[src/rtl/axis_fifo_ctrl_if.sv]
// Signal bundle between axis_fifo_ctrl, its push producer, its RAM and its AXIS consumer.
// The master modport is the controller's view; slave is the surrounding system's view.
interface axis_fifo_ctrl_if #(
  parameter int WIDTH     = 8,
  parameter int SIZE_LOG2 = 8
);
  logic [WIDTH-1:0]     idata;
  logic                 ienable;
  logic                 iafull;
  logic                 overflow;
  logic [SIZE_LOG2:0]   count;
  logic [SIZE_LOG2-1:0] ram_waddr;
  logic [WIDTH-1:0]     ram_wdata;
  logic                 ram_wenable;
  logic [SIZE_LOG2-1:0] ram_raddr;
  logic [WIDTH-1:0]     ram_rdata;
  logic [WIDTH-1:0]     odata;
  logic                 ovalid;
  logic                 oready;

  modport master (
    input  idata, ienable, ram_rdata, oready,
    output iafull, overflow, count, ram_waddr, ram_wdata, ram_wenable,
           ram_raddr, odata, ovalid
  );

  modport slave (
    output idata, ienable, ram_rdata, oready,
    input  iafull, overflow, count, ram_waddr, ram_wdata, ram_wenable,
           ram_raddr, odata, ovalid
  );
endinterface

[src/rtl/axis_fifo_ctrl.sv]
// Push-in / AXI-Stream-out FIFO sequencer around an external registered-read dual-port RAM.
// Hides the RAM read latency behind an output register plus a one-entry skid register.
module axis_fifo_ctrl #(
  parameter int WIDTH        = 8,
  parameter int SIZE_LOG2    = 8,
  parameter int AFULL_MARGIN = 16
) (
  input logic              clock,
  input logic              resetn,
  axis_fifo_ctrl_if.master bus
);

  localparam logic [SIZE_LOG2:0] FULL_LEVEL  = (SIZE_LOG2+1)'(2**SIZE_LOG2);
  localparam logic [SIZE_LOG2:0] AFULL_LEVEL = (SIZE_LOG2+1)'(2**SIZE_LOG2 - AFULL_MARGIN);

  logic [SIZE_LOG2:0] wptr;
  logic [SIZE_LOG2:0] rptr;
  logic [SIZE_LOG2:0] count_q;
  logic [SIZE_LOG2:0] level;
  logic               overflow_q;
  logic               inflight;
  logic               skid_valid;
  logic [WIDTH-1:0]   skid_data;
  logic               out_valid;
  logic [WIDTH-1:0]   out_data;
  logic               full;
  logic               push_ok;
  logic               xfer;
  logic               issue;
  logic [1:0]         pending;

  // Pending counts words already read out of the RAM but not yet handed to the consumer.
  always_comb begin
    full    = (count_q == FULL_LEVEL);
    push_ok = bus.ienable && !full;
    xfer    = out_valid && bus.oready;
    level   = wptr - rptr;
    pending = {1'b0, inflight} + {1'b0, skid_valid} + {1'b0, out_valid};
    issue   = (level != '0) && ((pending < 2'd2) || xfer);
  end

  assign bus.ram_wenable = push_ok;
  assign bus.ram_wdata   = bus.idata;
  assign bus.ram_waddr   = wptr[SIZE_LOG2-1:0];
  assign bus.ram_raddr   = rptr[SIZE_LOG2-1:0];
  assign bus.odata       = out_data;
  assign bus.ovalid      = out_valid;
  assign bus.count       = count_q;
  assign bus.overflow    = overflow_q;
  assign bus.iafull      = (count_q >= AFULL_LEVEL);

  always_ff @(posedge clock or negedge resetn) begin
    if (!resetn) begin
      wptr       <= '0;
      rptr       <= '0;
      count_q    <= '0;
      overflow_q <= 1'b0;
      inflight   <= 1'b0;
    end else begin
      if (push_ok) wptr <= wptr + 1'b1;
      if (issue)   rptr <= rptr + 1'b1;
      inflight <= issue;
      if (bus.ienable && full) overflow_q <= 1'b1;
      case ({push_ok, xfer})
        2'b10:   count_q <= count_q + 1'b1;
        2'b01:   count_q <= count_q - 1'b1;
        default: count_q <= count_q;
      endcase
    end
  end

  // The skid word is always older than an arriving word, so it refills the output first.
  always_ff @(posedge clock or negedge resetn) begin
    if (!resetn) begin
      out_valid  <= 1'b0;
      out_data   <= '0;
      skid_valid <= 1'b0;
      skid_data  <= '0;
    end else if (xfer) begin
      if (skid_valid) begin
        out_data <= skid_data;
        if (inflight) begin
          skid_data <= bus.ram_rdata;
        end else begin
          skid_valid <= 1'b0;
        end
      end else if (inflight) begin
        out_data <= bus.ram_rdata;
      end else begin
        out_valid <= 1'b0;
      end
    end else if (inflight) begin
      if (!out_valid) begin
        out_valid <= 1'b1;
        out_data  <= bus.ram_rdata;
      end else begin
        skid_valid <= 1'b1;
        skid_data  <= bus.ram_rdata;
      end
    end
  end

endmodule

[src/flat_wrapper.sv]
// flat-port wrapper written by rule: the top's interface ports become plain ports
module axis_fifo_ctrl_flat 
#(
  parameter int WIDTH        = 8,
  parameter int SIZE_LOG2    = 8,
  parameter int AFULL_MARGIN = 16
)
  (clock, resetn, bus_idata, bus_ienable, bus_ram_rdata, bus_oready, bus_iafull, bus_overflow, bus_count, bus_ram_waddr, bus_ram_wdata, bus_ram_wenable, bus_ram_raddr, bus_odata, bus_ovalid);
  axis_fifo_ctrl_if #(.WIDTH(WIDTH), .SIZE_LOG2(SIZE_LOG2)) bus_i ();
  input logic clock;
  input logic resetn;
  input wire logic [$bits(bus_i.idata)-1:0] bus_idata;
  input wire logic [$bits(bus_i.ienable)-1:0] bus_ienable;
  input wire logic [$bits(bus_i.ram_rdata)-1:0] bus_ram_rdata;
  input wire logic [$bits(bus_i.oready)-1:0] bus_oready;
  output wire logic [$bits(bus_i.iafull)-1:0] bus_iafull;
  output wire logic [$bits(bus_i.overflow)-1:0] bus_overflow;
  output wire logic [$bits(bus_i.count)-1:0] bus_count;
  output wire logic [$bits(bus_i.ram_waddr)-1:0] bus_ram_waddr;
  output wire logic [$bits(bus_i.ram_wdata)-1:0] bus_ram_wdata;
  output wire logic [$bits(bus_i.ram_wenable)-1:0] bus_ram_wenable;
  output wire logic [$bits(bus_i.ram_raddr)-1:0] bus_ram_raddr;
  output wire logic [$bits(bus_i.odata)-1:0] bus_odata;
  output wire logic [$bits(bus_i.ovalid)-1:0] bus_ovalid;
  assign bus_i.idata = bus_idata;
  assign bus_i.ienable = bus_ienable;
  assign bus_i.ram_rdata = bus_ram_rdata;
  assign bus_i.oready = bus_oready;
  assign bus_iafull = bus_i.iafull;
  assign bus_overflow = bus_i.overflow;
  assign bus_count = bus_i.count;
  assign bus_ram_waddr = bus_i.ram_waddr;
  assign bus_ram_wdata = bus_i.ram_wdata;
  assign bus_ram_wenable = bus_i.ram_wenable;
  assign bus_ram_raddr = bus_i.ram_raddr;
  assign bus_odata = bus_i.odata;
  assign bus_ovalid = bus_i.ovalid;
  axis_fifo_ctrl #(.WIDTH(WIDTH), .SIZE_LOG2(SIZE_LOG2), .AFULL_MARGIN(AFULL_MARGIN)) u_core (.clock(clock), .resetn(resetn), .bus(bus_i));
endmodule
[config.mk]
export PLATFORM = asap7
export DESIGN_NAME = axis_fifo_ctrl_flat
export DESIGN_NICKNAME = d
export VERILOG_FILES = /design/src/rtl/axis_fifo_ctrl_if.sv /design/src/rtl/axis_fifo_ctrl.sv /design/src/flat_wrapper.sv
export SDC_FILE = /design/constraint.sdc
export NUM_CORES = 1
export LEC_CHECK = 0
export BUFFER_PORTS_ARGS = -buffer_cell BUFx4_ASAP7_75t_R
export CORE_MARGIN = 2
export CORE_UTILIZATION = 28
export CORNER = BC
export DETAILED_ROUTE_END_ITERATION = 7
export GPL_TIMING_DRIVEN = 1
export PLACE_DENSITY = 0.47
export SYNTH_ARGS = -nofsm -noshare
export SYNTH_HDL_FRONTEND = slang
export SYNTH_SLANG_ARGS = --single-unit
export TNS_END_PERCENT = 30
[constraint.sdc]
# times in ps, capacitances in fF
create_clock -name clock -period 405 [get_ports clock]
set_input_delay 20.25 -clock clock [delete_from_list [all_inputs] [get_ports clock]]
set_output_delay 20.25 -clock clock [all_outputs]
set_load 1 [all_outputs]
==> metrics.log, run 1 <==
[metrics] Placement Cell Area: 48.1 um^2
[metrics] r2r endpoint: u_core.bus.count[8]
[metrics] post-route DRC violation count: 0
[metrics] CP Cell Sequence: AND3x2, AND5x2, OAI21x1, INVx2, FAx1, INVx1, AND3x1, NOR2x1, OAI21x1, AO221x1, AND3x1
[metrics] initial core utilization: 28.7%
[metrics] Final Hold Fails: 0
[metrics] number of top-level pins: 65
[metrics] actual transition at the worst max-transition pin: 105 ps
[metrics] Peak supply drop: 3370 uV
[metrics] worst r2r src: u_core.bus.count[2]
[metrics] Setup CP Type: reg2reg
[metrics] top post-synthesis cells by area: DFFASRHQNx1_ASAP7_75t_R 43%, XNOR2x2_ASAP7_75t_R 6.6%, BUFx2_ASAP7_75t_R 5.5%
[metrics] startpoint class of the critical path: flip-flop
[metrics] CP required: 438 ps
[metrics] Inserted Clock Buffers: 5
[metrics] DIE AREA: 260 um^2
[metrics] Mean Syn Cell Area: 0.142 um^2
[metrics] deepest level of the CTS H-tree: 2
[metrics] count of pins over their slew limit: 0
[metrics] Wirelength per Cell: 1.84 um
[metrics] number of global-route vias before repair: 2,483
[metrics] count of max-cap constraint violations: 0
[metrics] Pleak: 26.1 nW
[metrics] M2 Routed Length: 341 um
[metrics] clock period minus worst slack: 313 ps
[metrics] diode count: 0
[metrics] synthesized instance count: 290
[metrics] violation count after the first detailed-route iteration: 44
[metrics] clock tree skew after final layout: 3.20 ps
[metrics] relative area change from synthesis to final layout: 21.1%
[metrics] clock slew seen by the registers of the worst setup and hold paths: 21 ps
[metrics] total gr overflow: 0
[metrics] Critical Path Stages: 11
[metrics] placeable core region: 143 um^2
[metrics] setup repair after global routing missed its margin: no
[metrics] status: finished, final reports clean
[metrics] non-filler instance count after layout: 456
[metrics] Chip Width: 16.1 um
[metrics] via count: 2,712
[metrics] Final Routed Wirelength: 839 um
[metrics] number of optimization iterations in the first detailed-route pass: 4
[metrics] Critical Path Max Stage Delay: 61 ps
[metrics] power density over cell area: 23,400 mW/mm^2
[metrics] kind of cell adding the most delay to the critical path: simple AND/OR/NAND/NOR gates
[metrics] number of setup buffers added after CTS: 0
[metrics] count of warnings emitted by yosys: 1
[metrics] final worst path period share: 77.4%
[metrics] M4 layer wire length in the routed design: 92 um
[metrics] number of storage elements in the synthesis netlist: 47
[metrics] Clock Tree Root: BUFx4_ASAP7_75t_R
[metrics] proportion of layout cells with a drive suffix above 1: 36.4%
[metrics] M3 wire length: 378 um
[metrics] data arrival time of the worst path: 346 ps
[metrics] Resize count post-CTS: 0
[metrics] combined global-route utilization of all metal layers: 4.02%
[metrics] final layout net count: 388
[metrics] Hold/Removal Path Class: in2async
[metrics] setup-violating endpoint count in the final report: 0
[metrics] maximum number of pins on one net before global-route repair: 48
[metrics] post-layout util: 34.8%
[metrics] cell accounting for the most synthesized area: DFFASRHQNx1_ASAP7_75t_R
[metrics] Filler cells: 723
[metrics] post-route ant nets: 0
[metrics] largest fanout on the critical path: 9
[metrics] worst-case headroom to the max-slew limit: 67.3%
[metrics] critical path's slowest cell: DFFASRHQNx1_ASAP7_75t_R
[metrics] final total negative setup slack: 0 ps
[metrics] Synth Cell Area: 41.1 um^2
[metrics] most frequent cells after synthesis: 47 x DFFASRHQNx1_ASAP7_75t_R, 39 x INVx1_ASAP7_75t_R, 31 x BUFx2_ASAP7_75t_R, 23 x NAND2x1_ASAP7_75t_R, 17 x XNOR2x2_ASAP7_75t_R
[metrics] Yosys cell types: 34
[metrics] area of the multi-input gates: 19.0 um^2
[metrics] area share of the leading cell type in the synthesized netlist: 43.3%
[metrics] Sequential Area: 17.8 um^2
[metrics] Synth async-reset ratio: 100%
[metrics] sink count of the clock tree: 47
[metrics] sequential fraction of the synthesis area: 43.3%
[metrics] first-pass GRT wire length: 1330 um
[metrics] clk buf depth: 2
[metrics] TritonCTS clock tree: built
[metrics] number of rows in the core area: 44
[metrics] leading register cell type out of synthesis: DFFASRHQNx1_ASAP7_75t_R
[metrics] clock latency at the later pin of the worst-skew pair: 45 ps
[metrics] Design Area, Final: 49.8 um^2
[metrics] top achievable clock speed: 3190 MHz
[metrics] Cells after DPL: 438
[metrics] routed via count divided by cell count: 5.95
[metrics] weighted congestion reported at the end of routability-driven placement: 0.526
[metrics] most frequent cell after synthesis: DFFASRHQNx1_ASAP7_75t_R
[metrics] R2R Setup Slk: 92 ps
[metrics] buffer and inverter count on the worst path: 2
[metrics] reg2reg path depth: 11
[metrics] Die Height: 16.1 um
[metrics] count of port buffers added during placement: 48
[metrics] HPWL after detailed placement: 626 um
[metrics] Critical Path End Type: flip-flop
[metrics] total power: 1.16 mW
registers in the layout, summed over array words and instances (netlist names):
name	count
u_core.bus.odata	8
u_core.rptr	9
u_core.inflight	1
u_core.skid_valid	1
u_core.skid_data	8
u_core.wptr	9
u_core.bus.count	9
u_core.bus.ovalid	1
u_core.bus.overflow	1
cell families after synthesis:
kind of cell	after synthesis	share of synthesized area [%]
DFF	47	43.3
AOI/OAI and AO/OA	57	15.4
xor gates and xnor gates	28	11.0
buffers and inverters	74	10.4
adders and majority gates	1	0.497
other	1	0.106
and+or+nand+nor	82	19.2
placed cells by master (no fill, tap or decap), drive strengths merged:
cell type	netlist	layout
NOR2	8	8
DFFASRHQN	47	47
AOI22	1	1
NAND2	23	23
AND5	5	5
OAI21	9	9
OR3	10	10
TIEHI	1	47
AO221	2	2
AO22	1	1
OR5	3	3
INV	40	41
AND4	3	3
NAND3	1	1
OA22	1	1
XNOR2	18	18
FA	1	1
XOR2	10	10
AO21	9	9
AO32	2	2
AND2	10	10
OA211	9	9
AOI21	11	11
AND3	6	6
BUF	34	65
NOR3	1	1
OA21	12	12
OR2	5	5
OR4	7	7
routing by layer:
layer	global-route usage, %	up-vias	share of wire [%]
M7	0	-	0
M6	0.0472	0	0
M5	1.20	4	3.0
M4	2.51	34	11
M3	7.21	120	45
M2	8.79	1518	41
M1	-	1036	-
worst max-delay path by stage:
stage                              from             endpoint  slack, ps
floorplan           u_core.bus.count[2]  u_core.bus.count[8]        118
global placement    u_core.bus.count[2]  u_core.bus.count[8]        101
detailed placement  u_core.bus.count[2]  u_core.bus.count[8]         96
CTS                 u_core.bus.count[2]  u_core.bus.count[8]         95
global route        u_core.bus.count[2]  u_core.bus.count[8]         81
finish              u_core.bus.count[2]  u_core.bus.count[8]         92
through the flow:
step | worst slack (ps) | hold slack, ps
after CTS | 95.1 | 0.142
after floorplan | 118 | 3.35
after detailed placement | 96.4 | 39.5
after global placement | 101 | 39.2
after global routing | 80.8 | 0.750
final | 91.6 | 0.177
timing repair:
item                                   in CTS  in global routing
setup endpoints to repair                   0                  0
hold buffers                               10                  0
endpoints found under the hold margin      56                  0
power by group:
| group | total [mW] | internal (mW) | switching (mW) |
|---|---|---|---|
| logic | 0.610 | 0.363 | 0.247 |
| clock network | 0.118 | 0.0587 | 0.0593 |
| registers | 0.435 | 0.316 | 0.119 |
final cells by class:
type                    count  share of cell area, %
repair buffers             58                   11.3
well taps                  88                   5.16
clock inverters             1                  0.146
clock buffers               7                   1.85
inverters                  40                   3.54
flip-flops and latches     47                   35.8
multi-input cells         168                   38.1
tie cells                  47                   4.13
Power figures use the tool's default switching activity.
==> inputs of run 2 (changes only) <==
- clock period: 405 -> 310 ps (I/O delays scaled with it)
==> metrics.log, run 2 (synthesis results as in run 1) <==
[metrics] status: finished, final reports clean
[metrics] Setup CP Type: reg2reg
[metrics] first-pass GRT wire length: 1370 um
[metrics] most frequent cells in the layout: 53 x BUFx4_ASAP7_75t_R, 47 x DFFASRHQNx1_ASAP7_75t_R, 47 x TIEHIx1_ASAP7_75t_R
[metrics] weighted congestion reported at the end of routability-driven placement: 0.543
[metrics] Hold/Removal Path Class: in2reg
[metrics] clk buf depth: 2
[metrics] clock period minus worst slack: 282 ps
[metrics] setup-violating endpoint count in the final report: 0
[metrics] clock latency at the later pin of the worst-skew pair: 44 ps
[metrics] placeable core region: 143 um^2
[metrics] final total negative setup slack: 0 ps
[metrics] post-layout util: 35.4%
[metrics] top achievable clock speed: 3550 MHz
[metrics] proportion of layout cells with a drive suffix above 1: 38.4%
[metrics] Peak supply drop: 4220 uV
[metrics] Min Hold Slack: 1.95 ps
[metrics] post-route DRC violation count: 0
[metrics] setup repair after global routing missed its margin: no
[metrics] clock slew seen by the registers of the worst setup and hold paths: 20 ps
[metrics] Critical Path End Type: flip-flop
[metrics] power density over cell area: 30,200 mW/mm^2
[metrics] relative area change from synthesis to final layout: 23.4%
[metrics] total gr overflow: 0
[metrics] number of top-level pins: 65
[metrics] worst r2r src: u_core.bus.count[0]
[metrics] maximum number of pins on one net before global-route repair: 34
[metrics] combined global-route utilization of all metal layers: 4.13%
[metrics] Final Hold Fails: 0
[metrics] Inserted Clock Buffers: 5
[metrics] count of cells along the worst hold path: 3
[metrics] final layout net count: 400
[metrics] sink count of the clock tree: 47
[metrics] total power: 1.53 mW
[metrics] final worst path period share: 90.9%
[metrics] initial core utilization: 28.7%
[metrics] Pleak: 26.8 nW
[metrics] actual transition at the worst max-transition pin: 98.8 ps
[metrics] number of global-route vias before repair: 2,559
[metrics] launch instance of the worst min-delay path: bus_ram_rdata[3]
[metrics] R2R Setup Slk: 28 ps
[metrics] Final Routed Wirelength: 868 um
[metrics] count of port buffers added during placement: 48
[metrics] DIE AREA: 260 um^2
[metrics] Wirelength per Cell: 1.85 um
[metrics] CP required: 341 ps
[metrics] Chip Width: 16.1 um
[metrics] deepest level of the CTS H-tree: 2
[metrics] most common library cell in the layout ignoring fill and taps: BUFx4_ASAP7_75t_R
[metrics] count of max-cap constraint violations: 0
[metrics] data arrival time of the worst path: 313 ps
[metrics] count of pins over their slew limit: 0
[metrics] via count: 2,754
[metrics] clock tree skew after final layout: 2.36 ps
[metrics] Clock Tree Root: BUFx4_ASAP7_75t_R
[metrics] number of rows in the core area: 44
[metrics] worst-case headroom to the max-slew limit: 69.1%
[metrics] Die Height: 16.1 um
[metrics] r2r endpoint: u_core.bus.count[8]
[metrics] reg2reg path depth: 11
[metrics] TritonCTS clock tree: built
[metrics] largest fanout on the critical path: 5
[metrics] diode count: 0
[metrics] violation count after the first detailed-route iteration: 70
[metrics] Worst Hold Endpoint: u_core.skid_data[3]
[metrics] HPWL after detailed placement: 648 um
[metrics] Cells after DPL: 446
[metrics] number of optimization iterations in the first detailed-route pass: 3
[metrics] startpoint class of the critical path: flip-flop
[metrics] routed via count divided by cell count: 5.88
[metrics] non-filler instance count after layout: 468
[metrics] post-route ant nets: 0
[run 2: changes by cell type in the layout (fill, tap and decap cells not counted), sizes merged]
cell and delta:
INV -1, BUF +13
[run 2: worst max-delay path by stage]
stage / startpoint / end / slack, ps / depth (start not counted)
finish: u_core.bus.count[0] / u_core.bus.count[8] / 28 / 11
CTS: u_core.bus.count[0] / u_core.bus.count[8] / 28 / 11
detailed placement: u_core.bus.count[0] / u_core.bus.count[8] / 32 / 11
global route: u_core.bus.count[0] / u_core.bus.count[8] / 17 / 11
floorplan: u_core.bus.count[2] / u_core.bus.count[8] / 23 / 12
global placement: u_core.bus.count[0] / u_core.bus.count[8] / 38 / 11
[run 2: layout make-up]
| type | instances | area (um^2) |
|---|---|---|
| multi-input cells | 168 | 19.0 |
| inverters | 40 | 1.76 |
| flip-flops and latches | 47 | 17.8 |
| repair buffers | 70 | 6.62 |
| clock buffers | 8 | 0.933 |
| well taps | 88 | 2.57 |
| tie cells | 47 | 2.06 |
| fillers | 713 | 92.3 |
[run 2: layer usage]
layer / vias to the layer above / wire length (um) / track usage, %
M2: 1531 / 363 / 9.29
M1: 1061 / - / -
M7: - / 0 / 0
M3: 125 / 390 / 7.40
M4: 33 / 87 / 2.33
M5: 4 / 26 / 1.19
M6: 0 / 0 / 0.0472
[run 2: critical path, stage by stage, from the launching register on]
cell and delay, ps:
DFFASRHQNx1_ASAP7_75t_R 55, AND3x2_ASAP7_75t_R 31, AND5x2_ASAP7_75t_R 32, OAI21x1_ASAP7_75t_R 16, INVx2_ASAP7_75t_R 12, FAx1_ASAP7_75t_R 19
INVx1_ASAP7_75t_R 16, AND3x1_ASAP7_75t_R 22, NOR2x1_ASAP7_75t_R 14, OAI21x1_ASAP7_75t_R 8, AO221x1_ASAP7_75t_R 24, AND3x1_ASAP7_75t_R 18
[run 2: power by group]
group | switching [mW] | leakage (nW) | internal (mW)
Sequential | 0.130 | 5.68 | 0.412
Clock | 0.0735 | 0.728 | 0.0718
Combinational | 0.353 | 20.4 | 0.493
Total | 0.556 | 26.8 | 0.977
[run 2: metrics by stage]
step	worst slack [ps]	area, um^2
after floorplan	23.1	43.1
after global placement	37.8	48.8
after detailed placement	32.1	48.8
after CTS	28.4	50.6
after global routing	17.4	50.7
final	28.1	50.7
[run 2: timing repair]
action,CTS,global route
endpoints found under the hold margin,57,1
gates resized for setup,0,0
setup buffers,0,0
hold buffers,13,1
setup endpoints to repair,0,0
